==> config.mk <==
export PLATFORM = ihp-sg13g2
export DESIGN_NAME = dp_exec_unit
export DESIGN_NICKNAME = d
export VERILOG_FILES = /design/src/rtl/dp_exec_unit.sv
export SDC_FILE = /design/constraint.sdc
export NUM_CORES = 1
export LEC_CHECK = 0
export CAP_MARGIN = 30
export CORE_MARGIN = 35
export CORE_UTILIZATION = 30
export DETAILED_ROUTE_END_ITERATION = 12
export DONT_BUFFER_PORTS = 1
export MAX_ROUTING_LAYER = Metal4
export SYNTH_ARGS = -nofsm -noshare
export SYNTH_HDL_FRONTEND = slang
export SYNTH_SLANG_ARGS = --single-unit
==> constraint.sdc <==
create_clock -name clk -period 2.2 [get_ports clk]
set_input_delay 0.33 -clock clk [delete_from_list [all_inputs] [get_ports clk]]
set_output_delay 0.33 -clock clk [all_outputs]
set_load 0.02 [all_outputs]
==> src/rtl/dp_exec_unit.sv <==
// Self-sequencing datapath: register file, A/B/C operand registers, shifter, ALU and
// Z/N/V flags. Each accepted command runs through IDLE -> [RD_A] -> [RD_B] -> EXEC -> WB.
module dp_exec_unit #(
  parameter int WIDTH = 16,
  parameter int NREGS = 8,
  localparam int AW = $clog2(NREGS)
) (
  input  logic             clk,
  input  logic             reset,
  input  logic             cmd_valid,
  output logic             cmd_ready,
  input  logic [2:0]       cmd_op,
  input  logic [AW-1:0]    cmd_rd,
  input  logic [AW-1:0]    cmd_rn,
  input  logic [AW-1:0]    cmd_rm,
  input  logic [1:0]       cmd_shift,
  input  logic [WIDTH-1:0] cmd_imm,
  input  logic [WIDTH-1:0] ext_data,
  output logic             done,
  output logic [WIDTH-1:0] result,
  output logic             z_out,
  output logic             n_out,
  output logic             v_out,
  input  logic [AW-1:0]    dbg_addr,
  output logic [WIDTH-1:0] dbg_data,
  output logic [2:0]       dbg_state
);

  // Handshake: a command is taken on the rising edge where cmd_valid && cmd_ready.
  // cmd_ready is high only in IDLE outside reset; an issuer seeing it low must hold
  // cmd_valid and all cmd_* fields until the accept edge.

  typedef enum logic [2:0] {
    IDLE = 3'd0,
    RD_A = 3'd1,
    RD_B = 3'd2,
    EXEC = 3'd3,
    WB   = 3'd4
  } state_t;

  typedef enum logic [2:0] {
    OP_MOV_IMM = 3'b000,
    OP_MOV     = 3'b001,
    OP_ADD     = 3'b010,
    OP_CMP     = 3'b011,
    OP_AND     = 3'b100,
    OP_MVN     = 3'b101,
    OP_ADD_IMM = 3'b110,
    OP_LOAD    = 3'b111
  } op_t;

  state_t           state, state_nxt;
  op_t              op_q;
  logic [AW-1:0]    rd_q, rn_q, rm_q;
  logic [1:0]       shift_q;
  logic [WIDTH-1:0] imm_q, ext_q;
  logic [WIDTH-1:0] a_q, b_q, c_q;
  logic             z_q, n_q, v_q;
  logic [WIDTH-1:0] regs [NREGS];

  logic             accept;
  logic [WIDTH-1:0] sh, diff, exec_res;
  logic             diff_v;

  assign cmd_ready = (state == IDLE) && !reset;
  assign accept    = cmd_valid && cmd_ready;
  assign done      = (state == WB) && !reset;
  assign result    = c_q;
  assign z_out     = z_q;
  assign n_out     = n_q;
  assign v_out     = v_q;
  assign dbg_data  = regs[dbg_addr];
  assign dbg_state = state;

  // Shifter on B only; LSL fills with zero, ASR replicates the sign bit.
  always_comb begin
    sh = b_q;
    case (shift_q)
      2'b01:   sh = {b_q[WIDTH-2:0], 1'b0};
      2'b10:   sh = {1'b0, b_q[WIDTH-1:1]};
      2'b11:   sh = {b_q[WIDTH-1], b_q[WIDTH-1:1]};
      default: sh = b_q;
    endcase
  end

  assign diff   = a_q - sh;
  assign diff_v = (a_q[WIDTH-1] != sh[WIDTH-1]) && (diff[WIDTH-1] != a_q[WIDTH-1]);

  always_comb begin
    exec_res = '0;
    case (op_q)
      OP_MOV_IMM: exec_res = imm_q;
      OP_MOV:     exec_res = sh;
      OP_ADD:     exec_res = a_q + sh;
      OP_CMP:     exec_res = diff;
      OP_AND:     exec_res = a_q & sh;
      OP_MVN:     exec_res = ~sh;
      OP_ADD_IMM: exec_res = a_q + imm_q;
      OP_LOAD:    exec_res = ext_q;
      default:    exec_res = '0;
    endcase
  end

  always_comb begin
    state_nxt = state;
    case (state)
      IDLE: begin
        if (accept) begin
          case (op_t'(cmd_op))
            OP_ADD, OP_CMP, OP_AND, OP_ADD_IMM: state_nxt = RD_A;
            OP_MOV, OP_MVN:                     state_nxt = RD_B;
            default:                            state_nxt = EXEC;
          endcase
        end
      end
      RD_A:    state_nxt = (op_q == OP_ADD_IMM) ? EXEC : RD_B;
      RD_B:    state_nxt = EXEC;
      EXEC:    state_nxt = WB;
      WB:      state_nxt = IDLE;
      default: state_nxt = IDLE;
    endcase
  end

  always_ff @(posedge clk) begin
    if (reset) begin
      state   <= IDLE;
      op_q    <= OP_MOV_IMM;
      rd_q    <= '0;
      rn_q    <= '0;
      rm_q    <= '0;
      shift_q <= '0;
      imm_q   <= '0;
      ext_q   <= '0;
      a_q     <= '0;
      b_q     <= '0;
      c_q     <= '0;
      z_q     <= 1'b0;
      n_q     <= 1'b0;
      v_q     <= 1'b0;
      for (int i = 0; i < NREGS; i++) regs[i] <= '0;
    end else begin
      state <= state_nxt;
      if (accept) begin
        op_q    <= op_t'(cmd_op);
        rd_q    <= cmd_rd;
        rn_q    <= cmd_rn;
        rm_q    <= cmd_rm;
        shift_q <= cmd_shift;
        imm_q   <= cmd_imm;
        ext_q   <= ext_data;
      end
      case (state)
        RD_A: a_q <= regs[rn_q];
        RD_B: b_q <= regs[rm_q];
        EXEC: begin
          c_q <= exec_res;
          if (op_q == OP_CMP) begin
            z_q <= (diff == '0);
            n_q <= diff[WIDTH-1];
            v_q <= diff_v;
          end
        end
        WB: if (op_q != OP_CMP) regs[rd_q] <= c_q;
        default: ;
      endcase
    end
  end

endmodule

==> ihp-sg13g2_excerpts/config.mk <==
# Some lines of ihp-sg13g2/config.mk
# A value set with ?= is a default, which the design's own settings replace.
export DONT_USE_CELLS += \
sg13g2_lgcp_1 \
sg13g2_sighold \
sg13g2_slgcp_1 \
sg13g2_dfrbp_2
export MIN_ROUTING_LAYER    ?= Metal2
export MAX_ROUTING_LAYER    ?= Metal5
==> ihp-sg13g2_excerpts/tech.lef <==
# Some lines of ihp-sg13g2/lef/sg13g2_tech.lef
LAYER Metal1
  TYPE ROUTING ;
  DIRECTION HORIZONTAL ;
  PITCH 0.42 ;
  WIDTH 0.16 ;
END Metal1
LAYER Metal2
  TYPE ROUTING ;
  DIRECTION VERTICAL ;
  PITCH 0.48 ;
  WIDTH 0.20 ;
END Metal2
LAYER Metal3
  TYPE ROUTING ;
  DIRECTION HORIZONTAL ;
  PITCH 0.42 ;
  WIDTH 0.20 ;
END Metal3
LAYER Metal4
  TYPE ROUTING ;
  DIRECTION VERTICAL ;
  PITCH 0.48 ;
  WIDTH 0.20 ;
END Metal4
LAYER Metal5
  TYPE ROUTING ;
  DIRECTION HORIZONTAL ;
  PITCH 0.42 ;
  WIDTH 0.20 ;
END Metal5
# Some lines of ihp-sg13g2/lef/sg13g2_stdcell.lef
SITE CoreSite
  CLASS CORE ;
  SIZE 0.48 BY 3.78 ;
END CoreSite
==> ihp-sg13g2_excerpts/setRC.tcl <==
# Some lines of ihp-sg13g2/setRC.tcl
# Resistance in kohm and capacitance in pF, per um of wire. Final timing uses extracted values instead.
set_layer_rc -layer Metal2 -resistance 2.53519E-03 -capacitance 1.69121E-04
set_layer_rc -layer Metal3 -resistance 1.54329E-03 -capacitance 1.82832E-04
set_layer_rc -layer Metal4 -resistance 6.31424E-04 -capacitance 1.66454E-04
set_layer_rc -layer Metal5 -resistance 6.84051E-04 -capacitance 8.57431E-05
set_wire_rc -signal -resistance 2.07259E-03 -capacitance 1.73072E-04
set_wire_rc -clock -resistance 2.48603E-03 -capacitance 1.44812E-04
==> ihp-sg13g2_excerpts/cells.lib <==
/* Parts of the Liberty data used for synthesis and timing (excerpt, values as in the source). It
   holds, for a selection of cell families, the type with the most instances after synthesis of run
   1. It also covers part of the worst setup path after synthesis of run 1. Delay tables are given
   for some arcs of that path, cut to the rows and columns near its slews and loads. Where several
   tables fit an arc's edges, the slowest sets its delay; tables that set no delay on this path are
   left out. The other tables are samples, cut to their first index points. Everything else is left
   out. */
/* ihp-sg13g2/lib/sg13g2_stdcell_typ_1p20V_25C.lib */
library (sg13g2_stdcell_typ_1p20V_25C) {
  delay_model : table_lookup;
  capacitive_load_unit (1,pf);
  leakage_power_unit : "1pW";
  time_unit : "1ns";
  voltage_unit : "1V";
  nom_temperature : 25;
  nom_voltage : 1.2;
  operating_conditions (sg13g2_stdcell_typ_1p20V_25C) {
    process : 1;
    temperature : 25;
    voltage : 1.2;
  }
  power_lut_template (POWER_7x7ds1) {
    variable_1 : input_transition_time;
    variable_2 : total_output_net_capacitance;
  }
  lu_table_template (TIMING_DELAY_7x7ds1) {
    variable_1 : input_net_transition;
    variable_2 : total_output_net_capacitance;
  }
  power_lut_template (passive_POWER_7x1ds1) {
    variable_1 : input_transition_time;
  }
  cell (sg13g2_a22oi_1) {
    area : 10.8486;
    pin (Y) {
      direction : "output";
      function : "!((A1*A2)+(B1*B2))";
      timing () {
        related_pin : "A2";
        timing_sense : negative_unate;
        timing_type : combinational;
        when : "(A1 * B1)";
        cell_fall (TIMING_DELAY_7x7ds1) {
          index_1 ("0.0186, 0.0966");
          index_2 ("0.001, 0.0234");
          values ( \
            "0.0483823, 0.143352", \
            "0.0785711, 0.180684" \
          );
        }
      }
    }
    pin (A1) {
      direction : "input";
      capacitance : 0.00310361;
    }
    pin (A2) {
      direction : "input";
      capacitance : 0.00309569;
    }
    pin (B1) {
      direction : "input";
      capacitance : 0.00303787;
    }
    pin (B2) {
      direction : "input";
      capacitance : 0.00301539;
    }
  }
  cell (sg13g2_buf_1) {
    area : 7.2576;
    pin (X) {
      direction : "output";
      function : "A";
      timing () {
        related_pin : "A";
        timing_sense : positive_unate;
        timing_type : combinational;
        cell_rise (TIMING_DELAY_7x7ds1) {
          index_1 ("0.0186, 0.0966");
          index_2 ("0.001, 0.0234");
          values ( \
            "0.0497009, 0.115315", \
            "0.0829743, 0.149228" \
          );
        }
      }
    }
    pin (A) {
      direction : "input";
      capacitance : 0.00226339;
    }
  }
  cell (sg13g2_dfrbpq_1) {
    area : 48.9888;
    cell_leakage_power : 510.516;
    pin (Q) {
      direction : "output";
      function : "IQ";
      timing () {
        related_pin : "CLK";
        timing_sense : non_unate;
        timing_type : rising_edge;
        cell_rise (TIMING_DELAY_7x7ds1) {
          index_1 ("0.0186, 0.0966, 0.174");
          index_2 ("0.001, 0.0234, 0.039");
          values ( \
            "0.156312, 0.221556, 0.264872", \
            "0.193883, 0.259702, 0.303134", \
            "0.219552, 0.28525, 0.328671" \
          );
        }
      }
    }
    pin (CLK) {
      direction : "input";
      capacitance : 0.00276968;
      internal_power () {
        rise_power (passive_POWER_7x1ds1) {
          index_1 ("0.0186, 0.0966, 0.174");
          values ( \
            "0.0110468, 0.0106605, 0.0106869" \
          );
        }
      }
    }
    pin (D) {
      direction : "input";
      capacitance : 0.00141962;
    }
    pin (RESET_B) {
      direction : "input";
      capacitance : 0.00508666;
    }
    ff (IQ,IQN) {
      clear : "RESET_B'";
      clocked_on : "CLK";
      next_state : "D";
    }
  }
  cell (sg13g2_mux2_1) {
    area : 18.144;
    pin (X) {
      direction : "output";
      function : "(!S*A0)+(S*A1)";
      timing () {
        related_pin : "S";
        timing_sense : negative_unate;
        timing_type : combinational;
        when : "(A0 * !A1)";
        cell_fall (TIMING_DELAY_7x7ds1) {
          index_1 ("0.0186, 0.0966, 0.174");
          index_2 ("0.001, 0.0234");
          values ( \
            "0.138607, 0.204684", \
            "0.171992, 0.237997", \
            "0.193266, 0.259153" \
          );
        }
      }
    }
    pin (A0) {
      direction : "input";
      capacitance : 0.00278055;
    }
    pin (A1) {
      direction : "input";
      capacitance : 0.00288461;
    }
    pin (S) {
      direction : "input";
      capacitance : 0.00505031;
    }
  }
  cell (sg13g2_nand2_1) {
    area : 7.2576;
    cell_leakage_power : 81.2456;
    pin (Y) {
      direction : "output";
      function : "!(A*B)";
      internal_power () {
        related_pin : "B";
        rise_power (POWER_7x7ds1) {
          index_1 ("0.0186, 0.0966");
          index_2 ("0.001, 0.0234");
          values ( \
            "0.00191815, 0.00206323", \
            "0.00176814, 0.00192937" \
          );
        }
      }
    }
    pin (A) {
      direction : "input";
      capacitance : 0.00288593;
    }
    pin (B) {
      direction : "input";
      capacitance : 0.00297812;
    }
  }
  cell (sg13g2_nand2b_2) {
    area : 14.5152;
    pin (Y) {
      direction : "output";
      function : "!(!A_N*B)";
      timing () {
        related_pin : "A_N";
        timing_sense : positive_unate;
        timing_type : combinational;
        cell_fall (TIMING_DELAY_7x7ds1) {
          index_1 ("0.0186, 0.0966, 0.174");
          index_2 ("0.001, 0.0468");
          values ( \
            "0.0842136, 0.188233", \
            "0.122387, 0.226631", \
            "0.148539, 0.254066" \
          );
        }
      }
    }
    pin (A_N) {
      direction : "input";
      capacitance : 0.00219968;
    }
    pin (B) {
      direction : "input";
      capacitance : 0.00561566;
    }
  }
  cell (sg13g2_nor3_2) {
    area : 16.3296;
    pin (Y) {
      direction : "output";
      function : "!(A+B+C)";
      timing () {
        related_pin : "A";
        timing_sense : negative_unate;
        timing_type : combinational;
        cell_rise (TIMING_DELAY_7x7ds1) {
          index_1 ("0.0186, 0.0966, 0.174");
          index_2 ("0.001, 0.0468");
          values ( \
            "0.0698204, 0.274513", \
            "0.0948904, 0.301871", \
            "0.109775, 0.323608" \
          );
        }
      }
    }
    pin (A) {
      direction : "input";
      capacitance : 0.00575969;
    }
    pin (B) {
      direction : "input";
      capacitance : 0.0057518;
    }
    pin (C) {
      direction : "input";
      capacitance : 0.00557185;
    }
  }
  cell (sg13g2_o21ai_1) {
    area : 9.072;
    cell_leakage_power : 126.64;
    pin (Y) {
      direction : "output";
      function : "!((A1+A2)*B1)";
    }
    pin (A1) {
      direction : "input";
      capacitance : 0.00337155;
    }
    pin (A2) {
      direction : "input";
      capacitance : 0.0033406;
    }
    pin (B1) {
      direction : "input";
      capacitance : 0.00320963;
    }
  }
  cell (sg13g2_or3_2) {
    area : 14.5152;
    pin (X) {
      direction : "output";
      function : "(A+B+C)";
      timing () {
        related_pin : "A";
        timing_sense : positive_unate;
        timing_type : combinational;
        cell_fall (TIMING_DELAY_7x7ds1) {
          index_1 ("0.0186, 0.0966");
          index_2 ("0.001, 0.0468, 0.078");
          values ( \
            "0.167108, 0.257825, 0.298744", \
            "0.194383, 0.285691, 0.326609" \
          );
        }
      }
    }
    pin (A) {
      direction : "input";
      capacitance : 0.00258569;
    }
    pin (B) {
      direction : "input";
      capacitance : 0.00252154;
    }
    pin (C) {
      direction : "input";
      capacitance : 0.00239671;
    }
  }
}
# After elaboration in Yosys (flattened, before gate mapping)
# Memories as Yosys holds them, arrays and structs flattened. A register that Yosys moved wholly into a read port is not among the register bits.
# Index checks and enable logic that the tools add are counted.
[word_totals] register_bits=68 mem_count=1 in_bits=52 rom_bits=0 latchBits=0 mem_bits_rw=128 out_inout_bits=40 elab_cells=69
[memory_table] name="regs" depth=8 width=16 rd=3 rd_ports_with_merged_regs=2 wr=8 line_no="59" source="logic [WIDTH-1:0] regs [NREGS];"
[op_classes] order_cmp=0 multipliers=0 addsub=3 n_bitwise=2 n_reduce_logical=12 eq_ne=24 shifts=0 div_mod_pow=0 n_mux=15
[op_table] operator="16-bit one-hot mux with 8 select lines" count=1
[op_table] operator="16-bit one-hot mux with 3 select lines" count=1
[op_table] operator="16-bit adder" count=2
[op_table] operator="3-bit equality test (second input constant)" count=8
[op_table] operator="3-bit by 2-bit equality test with 1-bit output (second input constant)" count=6
[op_table] operator="16-bit AND" count=1
[op_table] operator="16-bit zero test" count=1
[op_table] operator="16-bit 2-to-1 mux" count=1
[op_table] operator="16-bit inverter" count=1
[op_table] operator="16-bit OR reduction" count=1
[op_table] operator="16-bit subtractor" count=1
[op_table] operator="3-bit one-hot mux with 4 select lines" count=1
[op_table] operator="3-bit by 1-bit equality test with 1-bit output (second input constant)" count=3
[op_table] operator="1-bit 2-to-1 mux" count=8
[op_table] operator="3-bit zero test" count=2
[op_table] operator="3-bit 2-to-1 mux" count=2
[op_table] operator="2-bit equality test (second input constant)" count=2
[op_table] operator="1-bit logical AND" count=4
[op_table] operator="2-bit one-hot mux with 2 select lines" count=1
[op_table] operator="4-bit OR reduction" count=1
[op_table] operator="3-bit by 2-bit != test with 1-bit output (second input constant)" count=1
[op_table] operator="2-bit by 1-bit equality test with 1-bit output (second input constant)" count=1
[op_table] operator="1-bit != test" count=2
[op_table] operator="2-bit != test (second input constant)" count=1
[op_table] operator="3 further kinds" count=3

# Depth between registers and ports, before layout
# Gate-level depths: netlist of run 1.
[logic_depth] word_depth=7 mapped_depth=18 depth_no_buf=12

# Worst setup path after synthesis of run 1
# Ideal clock, no wire load.
[synth_path] path_kind="flip-flop to flip-flop" from="register shift_q[0]" to="register n_q, in the netlist n_out" t_required_ns=2.081 path_stages_with_launch=17 n_path_buf=4 arrival_ns=2.023 slack_ns=0.058 cell_sequence="dfrbpq_1 mux2_1 mux2_1 buf_2 a22oi_1 buf_1 a221oi_1 nor3_2 or2_1 a22oi_1 buf_8 or3_2 nand3_1 buf_4 mux2_1 nand2b_2 a21o_1"
[synth_between] elab_chain_cells=3
[synth_lines] element="start: declaration" line_no="55" source="logic [1:0] shift_q;"
[synth_lines] element="start signal: assignment" line_no="148" source="shift_q <= cmd_shift;"
[synth_lines] element="2-bit equality test or 2-bit by 1-bit equality test with 1-bit output (tied branches)" line_no="78" source="case (shift_q)"
[synth_lines] element="16-bit one-hot mux with 3 select lines (*)" line_no="78"
[synth_lines] element="16-bit subtractor (*)" line_no="86" source="assign diff = a_q - sh;"
[synth_lines] element="end signal: assignment" line_no="159" source="n_q <= diff[WIDTH-1];"
[synth_lines] element="end: declaration" line_no="58" source="logic z_q, n_q, v_q;"
# Mark *: on every way between the ends. The rest lies on a longest branch, timed or not.
# A chain may end at the register's enable or synchronous reset.

# Final worst setup path of run 1
[layout_path] from="register shift_q[0]" to="register c_q[13], in the netlist result[13]"
[layout_between] elab_chain_cells=4
[layout_lines] element="2-bit equality test or 2-bit by 1-bit equality test with 1-bit output (tied branches)" line_no="78"
[layout_lines] element="16-bit one-hot mux with 3 select lines (*)" line_no="78"
[layout_lines] element="16-bit subtractor, or another cell as far along" line_no="86"
[layout_lines] element="16-bit one-hot mux with 8 select lines (*)" line_no="91" source="case (op_q)"
[layout_lines] element="end signal: assignment" line_no="156" source="c_q <= exec_res;"
[layout_lines] element="end: declaration" line_no="57" source="logic [WIDTH-1:0] a_q, b_q, c_q;"
# Marked as above.

# Use of the excerpt's cells after synthesis of run 1
[synth_cell_usage] cell="nand2_1" count=364 total_area_um2=2641.8
[synth_cell_usage] cell="o21ai_1" count=259 total_area_um2=2349.6
[synth_cell_usage] cell="dfrbpq_1" count=228 total_area_um2=11169.4
[synth_cell_usage] cell="buf_1" count=205 total_area_um2=1487.8
[synth_cell_usage] cell="mux2_1" count=89 total_area_um2=1614.8
[synth_cell_usage] cell="a22oi_1" count=28 total_area_um2=303.8
[synth_cell_usage] cell="nor3_2" count=2 total_area_um2=32.7
[synth_cell_usage] cell="nand2b_2" count=1 total_area_um2=14.5
[synth_cell_usage] cell="or3_2" count=1 total_area_um2=14.5
[synth_cell_usage] cell="other types (29)" count=639 total_area_um2=9173.6
[synth_cell_usage] cell="all cells" count=1816 total_area_um2=28802.5

# Worst setup path after synthesis of run 1, arc by arc
# Ideal clock, no wire load.
[synth_path_start] path_kind="flip-flop to flip-flop" launch_clk_at_ns=0.0000
[synth_arcs] cell="dfrbpq_1" arc="CLK->Q" edge_in_out="rise->rise" input_transition_ns=0.0000 fanout=2 load_pF=0.0224 arc_delay_ns=0.2096
[synth_arcs] cell="mux2_1" arc="S->X" edge_in_out="rise->fall" input_transition_ns=0.0994 fanout=2 load_pF=0.0050 arc_delay_ns=0.1845
[synth_arcs] cell="mux2_1" arc="A0->X" edge_in_out="fall->fall" input_transition_ns=0.0413 fanout=1 load_pF=0.0026 arc_delay_ns=0.1116
[synth_arcs] cell="buf_2" arc="A->X" edge_in_out="fall->fall" input_transition_ns=0.0344 fanout=6 load_pF=0.0198 arc_delay_ns=0.0937
[synth_arcs] cell="a22oi_1" arc="A2->Y" edge_in_out="fall->rise" input_transition_ns=0.0433 fanout=1 load_pF=0.0023 arc_delay_ns=0.0785
[synth_arcs] cell="buf_1" arc="A->X" edge_in_out="rise->rise" input_transition_ns=0.0633 fanout=4 load_pF=0.0124 arc_delay_ns=0.1023
[synth_arcs] cell="a221oi_1" arc="B2->Y" edge_in_out="rise->fall" input_transition_ns=0.0610 fanout=3 load_pF=0.0114 arc_delay_ns=0.1119
[synth_arcs] cell="nor3_2" arc="A->Y" edge_in_out="fall->rise" input_transition_ns=0.1277 fanout=3 load_pF=0.0088 arc_delay_ns=0.1368
[synth_arcs] cell="or2_1" arc="B->X" edge_in_out="rise->rise" input_transition_ns=0.0973 fanout=2 load_pF=0.0090 arc_delay_ns=0.1101
[synth_arcs] cell="a22oi_1" arc="A2->Y" edge_in_out="rise->fall" input_transition_ns=0.0485 fanout=1 load_pF=0.0084 arc_delay_ns=0.0923
[synth_arcs] cell="buf_8" arc="A->X" edge_in_out="fall->fall" input_transition_ns=0.0893 fanout=7 load_pF=0.0206 arc_delay_ns=0.1037
[synth_arcs] cell="or3_2" arc="A->X" edge_in_out="fall->fall" input_transition_ns=0.0257 fanout=2 load_pF=0.0054 arc_delay_ns=0.1782
[synth_arcs] cell="nand3_1" arc="B->Y" edge_in_out="fall->rise" input_transition_ns=0.0446 fanout=1 load_pF=0.0039 arc_delay_ns=0.0475
[synth_arcs] cell="buf_4" arc="A->X" edge_in_out="rise->rise" input_transition_ns=0.0375 fanout=3 load_pF=0.0166 arc_delay_ns=0.0937
[synth_arcs] cell="mux2_1" arc="S->X" edge_in_out="rise->fall" input_transition_ns=0.0346 fanout=2 load_pF=0.0052 arc_delay_ns=0.1578
[synth_arcs] cell="nand2b_2" arc="A_N->Y" edge_in_out="fall->fall" input_transition_ns=0.0417 fanout=2 load_pF=0.0060 arc_delay_ns=0.1069
[synth_arcs] cell="a21o_1" arc="A1->X" edge_in_out="fall->fall" input_transition_ns=0.0458 fanout=1 load_pF=0.0014 arc_delay_ns=0.1037
[synth_capture] arrival_ns=2.0230 t_required_ns=2.0811 slack_ns=0.0581

==> results.toml, run 1 <==
[timing]
fin_crit_ns = 2.24
fin_worst_skew_ns = 0.00948
rsz0062_at_grt = "yes"
fin_tns_setup_ns = -0.0822
finalSetupViolations = 3
drv_fanout = 0
worstMarginPinSlew_ns = 0.427
drv_slew = 0
hold_viol_final = 0
slew_headroom_pct = 83.0
period_share_pct = 102
fmax_ghz = 0.447
finalWorstSetupSlack_ns = -0.0358

[global_route]
grt_pass1_vias = 13600
grt.overflow.total = 0
grt.total_usage_pct = 8.58
grt_pass1_wl_um = 104000
grt_max_degree = 76
antenna_found_initial = 0

[clocking]
clockBufferDepth = 3
htreeDepth = 3
cts_buffers = 38
cts_hold_buffers = 0
clkSinkCount = 228
cts_tree = "built"
clock_latency_ns = 0.26
clk_pin_slew_worst_paths_ns = 0.03
cts-root-buf = "buf_16"

[worst_setup_path]
cp-endpoint = "result[13]"
crit_start = "shift_q[0]"
cp_max_fo = 8
worst_r2r_endpoint = "result[13]"
r2r_cells = 16
r2r_slack_ns = -0.04
r2r-start = "shift_q[0]"
critPathLaunchType = "flop"
path_class = "reg2reg"
arrival_ns = 2.38
critPathCaptureType = "flop"
crit_required_ns = 2.34

[final_layout]
antennaDiodeCount = 0
fin_nets = 2187
fin_area_um2 = 32700
syn2layout_area_growth_pct = 13.6
utilization_pct = 34.5
drive_gt1_share_pct = 5.47

[detailed_routing]
via_per_inst = 6.50
drtIter0Drc = 890
num_vias = 13900
firstDrtPassIters = 5
wl_per_cell_um = 33.3
top_layer = "Metal4"
wl_metal4_um = 3940
wl_metal3_um = 28900
ant_nets = 0
post-route-drc-count = 0
wl_um = 71200
metal2Wirelength_um = 38400

[power_and_ir_drop]
power.leakage_nw = 4040
p_per_area_nw_per_um2 = 380
ir_drop_mv = 7.55
p_total_mw = 12.4

[logic_synthesis]
syn_inst = 1816
synth-seq-area-share_pct = 38.8
synth_top_area_cell = "dfrbpq_1"
yosys_warnings = 1
yosys-top-cells-count = "364 x nand2_1, 259 x o21ai_1, 228 x dfrbpq_1"
postSynthAreaPerCell_um2 = 15.9
yosysTopAreaCellShare_pct = 38.8
synth_area_um2 = 28800
ys_types = 38
synth_top_flop_cell = "dfrbpq_1"
yosysMostFrequentCell = "nand2_1"
synth_area_leaders = "dfrbpq_1 39%, mux4_1 13%, nand2_1 9.2%"
ys_seq_elements = 228

[floorplanning]
boundaryPins = 92
dieHeight_um = 380
rows = 81
n_tap_cell = 0
die_area_um2 = 144000
core_area_um2 = 94800
floorplan.initialDensity_pct = 30.4
die_x_um = 380

[place]
place_ws_ns = -0.0707
place_area_um2 = 30600
portBuffers = 0
gp_congestion = 0.616
post-dp-hpwl_um = 56700

[worst_hold_path]
hold_class = "in2reg"

[run]
maxCapViolCount = 0

[outcome]
status = "finished, violations left"
violations = "negative setup slack"
==> power by group <==
| part | switching [mW] | internal (mW) | total (mW) |
|---|---|---|---|
| sequential | 0.188 | 5.86 | 6.05 |
| clock | 1.37 | 2.72 | 4.09 |
| combinational | 1.22 | 1.08 | 2.31 |
| total | 2.78 | 9.66 | 12.4 |
==> cell families (layout without fill, tap and decap cells) <==
family	Yosys count	count (layout)	synth area share [%]
simple gates	715	715	20.1
buf+inv	267	361	7.61
mux	185	185	18.3
flops	228	228	38.8
compound gates	376	376	12.9
other cells	1	228	0.0252
xor+xnor	44	44	2.22
==> through the flow <==
step / std cells / hold slack [ns]
after floorplan: 2043 / 0.273
after global placement: 2074 / 0.297
after detailed placement: 2074 / 0.298
after CTS: 2120 / 0.133
after global routing: 2137 / 0.133
final: 2137 / 0.153
==> layout make-up <==
type	count	area (um^2)
clock buffer	41	1860
clock inverter	1	10.9
fill	6052	62100
inverter	24	131
multi-input combinational	1320	15500
sequential	228	11200
tie	228	1650
timing repair buffer	295	2380
==> cells in the final DEF, fill, tap and decap left out, types with 8 or more instances in the layout <==
| cell type | instances |
|---|---|
| nor2_1 | 92 |
| buf_1 | 248 |
| a22oi_1 | 28 |
| tiehi | 228 |
| buf_16 | 41 |
| o21ai_1 | 259 |
| buf_8 | 9 |
| a221oi_1 | 30 |
| nand2b_1 | 63 |
| nor3_1 | 27 |
| dfrbpq_1 | 224 |
| inv_1 | 24 |
| xnor2_1 | 35 |
| mux4_1 | 96 |
| a21oi_2 | 8 |
| nand2_1 | 363 |
| mux2_1 | 87 |
| and2_1 | 17 |
| a21oi_1 | 28 |
| nand3_1 | 56 |
| nor2b_1 | 40 |
| xor2_1 | 9 |
| or2_1 | 11 |
| buf_2 | 34 |
| a21o_1 | 23 |
==> layer usage <==
layer   global-route usage, %  vias up
Metal1                      -     6969
Metal2                   16.0     6432
Metal5                      -        -
Metal3                   9.17      498
Metal4                  0.481        0
==> repair_timing <==
item                       4_1_cts  5_1_grt
resized for setup                8       21
setup endpoints to repair        7       12
pin swaps                        9       44
setup buffers                    4       17
==> how the worst min path moves through the flow <==
stage / startpoint / endpoint / slack (ns) / cells after the start
final: reset / dbg_state[1] / 0.15 / 1
after global routing: ext_data[9] / ext_q[9] / 0.13 / 2
after CTS: cmd_rm[1] / rm_q[1] / 0.13 / 2
after detailed placement: ext_q[4] / ext_q[4] / 0.30 / 2
after global placement: ext_q[3] / ext_q[3] / 0.30 / 2
after floorplan: ext_q[0] / ext_q[0] / 0.27 / 2
==> critical path: stages (launching register included) <==
cell and delay (ns):
dfrbpq_2 0.21, buf_2 0.09, buf_8 0.08, mux2_1 0.17, mux2_1 0.13, mux2_1 0.14, xnor2_1 0.12, buf_2 0.10
nor3_1 0.10, a22oi_1 0.17, nand3_1 0.10, nand4_1 0.16, o21ai_1 0.15, buf_1 0.11, and3_1 0.12, o21ai_1 0.08
a21oi_2 0.07
==> flip-flops by register name (all words and copies together), names as in the netlist, 16 cells and up <==
signal / cells
ext_q: 16
a_q: 16
b_q: 16
result: 16
regs: 128
imm_q: 16
(Power assumes the default switching activity.)
==> inputs of run 2 (changes only) <==
- clock period: 2.2 -> 2.42 ns (I/O delays scaled with it)
==> run 2 against run 1 <==
  * The flow now finishes without violations
  * Register-to-register slack better by 0.13 ns
  * Die area unchanged
  * Maximum frequency down 3.7%
  * Clock power down 10%
  * Via count down 1.8%
  * First-iteration DRC count up 14%
  * Largest cell class unchanged
==> results.toml, run 2 (same netlist as run 1, synthesis figures left out) <==
[power_and_ir_drop]
p_int_mw = 8.69
power_frac_clock_pct = 33.1
comb_power_share_pct = 17.4
netSwitchingFraction_pct = 21.8
p_seq_share_pct = 49.5
p_total_mw = 11.1
p_per_area_nw_per_um2 = 347
power.leakage_nw = 4070
p_sw_mw = 2.43
ir_drop_mv = 15.6

[floorplanning]
core_area_um2 = 94800
n_tap_cell = 0
dieHeight_um = 380
die_x_um = 380
die_area_um2 = 144000
boundaryPins = 92
rows = 81
floorplan.initialDensity_pct = 30.4

[place]
portBuffers = 0
gp_congestion = 0.615
post-dp-hpwl_um = 55700

[worst_setup_path]
arrival_ns = 2.46
cp_max_fo = 8
critPathLaunchType = "flop"
critPathCaptureType = "flop"
path_class = "reg2reg"
crit_required_ns = 2.56

[detailed_routing]
ant_nets = 0
post-route-drc-count = 0
num_vias = 13600
firstDrtPassIters = 5
wl_um = 69600
wl_per_cell_um = 33.6
via_per_inst = 6.58
drtIter0Drc = 1018

[final_layout]
largest-register = "regs"
utilization_pct = 33.9
antennaDiodeCount = 0
fin_nets = 2122
syn2layout_area_growth_pct = 11.4
layout_commonest_cell = "nand2_1"
largest_reg_flops = 128
drive_gt1_share_pct = 4.10
final_cell_mix = "364 x nand2_1, 259 x o21ai_1, 228 x tiehi"

[run]
maxCapViolCount = 0

[clocking]
clockBufferDepth = 3
clk_pin_slew_worst_paths_ns = 0.03
cts-root-buf = "buf_16"
htreeDepth = 3
clock_latency_ns = 0.26
cts_tree = "built"
cts_buffers = 38
clkSinkCount = 228

[timing]
period_share_pct = 96.0
slew_headroom_pct = 80.6
rsz0062_at_grt = "yes"
drv_fanout = 0
fin_worst_skew_ns = 0.00490
finalSetupViolations = 0
fmax_ghz = 0.431
worstMarginPinSlew_ns = 0.485
drv_slew = 0
hold_viol_final = 0
fin_crit_ns = 2.32

[global_route]
grt.total_usage_pct = 8.41
grt_max_degree = 76
antenna_found_initial = 1
grt.overflow.total = 0
grt_pass1_wl_um = 102000
grt_pass1_vias = 13300

[worst_hold_path]
hold_class = "in2reg"

[outcome]
status = "completed"
[run 2: worst paths after layout]
path              start      endpoint  slack, ns  depth (start not counted)
max          shift_q[1]    result[13]        0.1                         15
min reg2reg   ext_q[12]     ext_q[12]       0.30                          2
max reg2reg  shift_q[1]    result[13]        0.1                         15
min               reset  dbg_state[1]       0.18                          1
[run 2: critical path, cell delays in order (launching register included)]
cell and delay (ns):
dfrbpq_2 0.22, buf_2 0.13, buf_2 0.13, mux2_1 0.19
mux2_2 0.17, xnor2_1 0.17, nor3_1 0.14, nand4_1 0.17
buf_2 0.14, nand3_1 0.07, nand4_1 0.17, o21ai_1 0.12
buf_2 0.12, and3_1 0.12, o21ai_1 0.08, a21oi_2 0.06
[run 2: layout make-up]
cell class / instances / area [um^2]
flip-flops and latches: 228 / 11200
clock buffers: 41 / 1860
tie cells: 228 / 1650
fillers: 6069 / 62700
repair buffers: 230 / 1790
multi-input cells: 1320 / 15500
inverters: 24 / 131
clock inverters: 1 / 10.9
[run 2: per-layer routing]
metal	share of wire (%)	wire, um	track usage [%]	up-vias
Metal1	-	-	-	6832
Metal3	41	28800	9.09	506
Metal5	0	0	-	-
Metal4	5.1	3580	0.255	0
Metal2	53	37300	15.7	6305
[run 2: what timing repair did]
action / in CTS / in global routing
setup buffers: 0 / 19
hold buffers: 0 / 0
cloned: 0 / 0
pin swaps: 0 / 21
gates resized for setup: 1 / 13
setup endpoints to repair: 1 / 9
[run 2: through the flow]
step                      setup TNS (ns)  cells  worst slack [ns]  hold slack (ns)  cell area (um^2)
final                                  0   2072            0.0974            0.177             32100
after floorplan                        0   2043             0.278            0.273             30500
after global routing             -0.0833   2072           -0.0440            0.159             32100
after CTS                              0   2053           0.00669            0.163             31900
after global placement                 0   2011            0.0635            0.292             30000
after detailed placement        -0.00926   2011          -0.00926            0.294             30000
[run 2: power groups by stage]
stage | logic (mW) | clock network (mW) | registers [mW]
after floorplan | 1.70 | 0 | 5.41
after global routing | 2.09 | 3.86 | 5.53
final | 1.94 | 3.68 | 5.51
after CTS | 1.89 | 3.72 | 5.51
after global placement | 1.85 | 0 | 5.55
after detailed placement | 1.87 | 0 | 5.55
==> inputs of run 3 (changes only) <==
- CTS_BUF_LIST: unset -> sg13g2_buf_2
==> run 3 against run 2 <==
  * Critical endpoint is now result[14]
  * Critical path type unchanged
  * Worst hold slack lost 0.22 ns
  * The run now ends with negative hold slack, max-fanout violations unresolved
  * Combinational power grew 3%
  * Power is 17% lower
==> results.toml, run 3 (same netlist as run 1, synthesis figures left out) <==
[worst_setup_path]
cp_slowest_cell = "dfrbpq_2"
crit_required_ns = 2.83
path_class = "reg2reg"
critPathLaunchType = "flop"
cp-endpoint = "result[14]"
path_cells = "buf_2 -> buf_2 -> mux2_1 -> mux2_1 -> xnor2_1 -> nor3_1 -> nand4_1 -> buf_2 -> nand3_1 -> nand4_1 -> o21ai_1 -> buf_2 -> and3_1 -> o21ai_1 -> a21oi_2"
arrival_ns = 2.74
path_buf_inv = 4
cpMostUsedCell = "buf_2"
worst_r2r_endpoint = "result[14]"
crit_start = "shift_q[1]"
crit_cells = 15
crit_family = "simple AND/OR/NAND/NOR gates"
r2r-start = "shift_q[1]"
cp_max_fo = 8
max_stage_delay_ns = 0.23
r2r_slack_ns = 0.09
r2r_cells = 15
critPathCaptureType = "flop"

[final_layout]
layout_commonest_cell = "nand2_1"
finalNonFillerCells = 2194
final-seq-area_um2 = 11200
n_fill_cell = 6134
multi_input_area_um2 = 15500
fin_nets = 2215
largest_reg_flops = 128
largest-register = "regs"
final_cell_mix = "364 x nand2_1, 259 x o21ai_1, 228 x tiehi"
drive_gt1_share_pct = 5.93
antennaDiodeCount = 0
syn2layout_area_growth_pct = 11.1

[floorplanning]
n_tap_cell = 0
die_x_um = 380
dieHeight_um = 380
rows = 81
boundaryPins = 92
floorplan.initialDensity_pct = 30.4
die_area_um2 = 144000
core_area_um2 = 94800

[detailed_routing]
post-route-drc-count = 0
metal2Wirelength_um = 38400
drtIter0Drc = 953
wl_metal4_um = 3490
num_vias = 14000
wl_um = 71300
ant_nets = 0
firstDrtPassIters = 5
wl_metal3_um = 29400
wl_per_cell_um = 32.5
via_per_inst = 6.38

[place]
gp_congestion = 0.615
dp_cells = 2011
post-dp-hpwl_um = 55700
place_ws_ns = -0.00926
portBuffers = 0

[timing]
hold_viol_final = 9
finalWorstSetupSlack_ns = 0.0922
period_share_pct = 96.2
fin_crit_ns = 2.33
finalSetupViolations = 0
slew_headroom_pct = 80.1
rsz0062_at_grt = "yes"
drv_fanout = 2
fmax_ghz = 0.430
fin_worst_skew_ns = 0.0472
worstMarginPinSlew_ns = 0.498
whs_ns = -0.0425
drv_slew = 0

[outcome]
violations = "negative hold slack, max-fanout violations"
status = "finished, violations left"

[power_and_ir_drop]
power.leakage_nw = 4040
p_per_area_nw_per_um2 = 288
comb_power_share_pct = 21.7
p_seq_share_pct = 59.3
power_frac_clock_pct = 19.0
ir_drop_mv = 8.41
netSwitchingFraction_pct = 24.9
p_sw_mw = 2.29
p_int_mw = 6.93

[worst_hold_path]
hold_class = "in2reg"

[clocking]
clkSinkCount = 228
cts_buffers = 76
clk_pin_slew_worst_paths_ns = 0.05
cts-root-buf = "buf_2"
clockBufferDepth = 3
clock_latency_ns = 0.54
cts_tree = "built"
htreeDepth = 4

[global_route]
grt_max_degree = 62
antenna_found_initial = 1
grt.overflow.total = 0
grt.total_usage_pct = 8.61
grt_pass1_vias = 13700
grt_pass1_wl_um = 104000

[run]
maxCapViolCount = 0
## run 3: changes by cell type in the layout (fill, tap and decap cells not counted)
| cell | change |
|---|---|
| inv_2 | +6 |
| inv_4 | -1 |
| dfrbpq_1 | -1 |
| mux2_1 | +1 |
| buf_2 | +82 |
| dlygate4sd3_1 | +53 |
| buf_1 | +2 |
| buf_16 | -41 |
| dfrbpq_2 | +1 |
| buf_4 | -1 |
| inv_1 | +22 |
| mux2_2 | -1 |
## run 3: worst min-delay path by stage
stage | start | endpoint | slack (ns) | depth (start not counted)
6_report | reset | a_q[5] | -0.04 | 1
5_1_grt | reset | a_q[7] | -0.04 | 1
4_1_cts | cmd_op[0] | dbg_state[0] | 0.003 | 3
3_5_place_dp | ext_q[12] | ext_q[12] | 0.29 | 2
3_3_place_gp | ext_q[3] | ext_q[3] | 0.29 | 2
2_1_floorplan | ext_q[0] | ext_q[0] | 0.27 | 2
## run 3: cell type report
class	instances	area share, %
sequential	228	34.9
clock buffer	81	2.30
inverter	24	0.408
tie	228	5.17
clock inverter	28	0.510
timing repair buffer	285	8.33
multi-input combinational	1320	48.3
## run 3: per-layer routing
layer   up-vias  global-route usage (%)  share of wire [%]
Metal2     6490                    16.1                 54
Metal1     7025                       -                  -
Metal4        0                   0.255                4.9
Metal5        -                       -                  0
Metal3      487                    9.27                 41
## run 3: power groups by stage
| stage | Combinational (mW) | Sequential [mW] | Clock [mW] |
|---|---|---|---|
| floorplan | 1.70 | 5.41 | 0 |
| global placement | 1.85 | 5.55 | 0 |
| detailed placement | 1.87 | 5.55 | 0 |
| CTS | 1.94 | 5.47 | 1.74 |
| global route | 2.16 | 5.48 | 1.95 |
| finish | 2.00 | 5.47 | 1.75 |
## run 3: per-stage QoR
stage / TNS (ns) / cell area (um^2) / total power, mW / utilization (%)
6_report: 0 / 32000 / 9.22 / 33.7
3_5_place_dp: -0.00926 / 30000 / 7.43 / 31.7
2_1_floorplan: 0 / 30500 / 7.11 / -
4_1_cts: 0 / 31700 / 9.16 / 33.5
5_1_grt: -0.112 / 32000 / 9.58 / 33.7
3_3_place_gp: 0 / 30000 / 7.40 / 31.7
## run 3: repair_timing
action | 4_1_cts | 5_1_grt
resized for setup | 1 | 14
endpoints found under the setup margin | 1 | 9
setup buffers | 0 | 19
hold endpoints to repair | 61 | 17
hold buffers | 50 | 3
pin swaps | 0 | 19
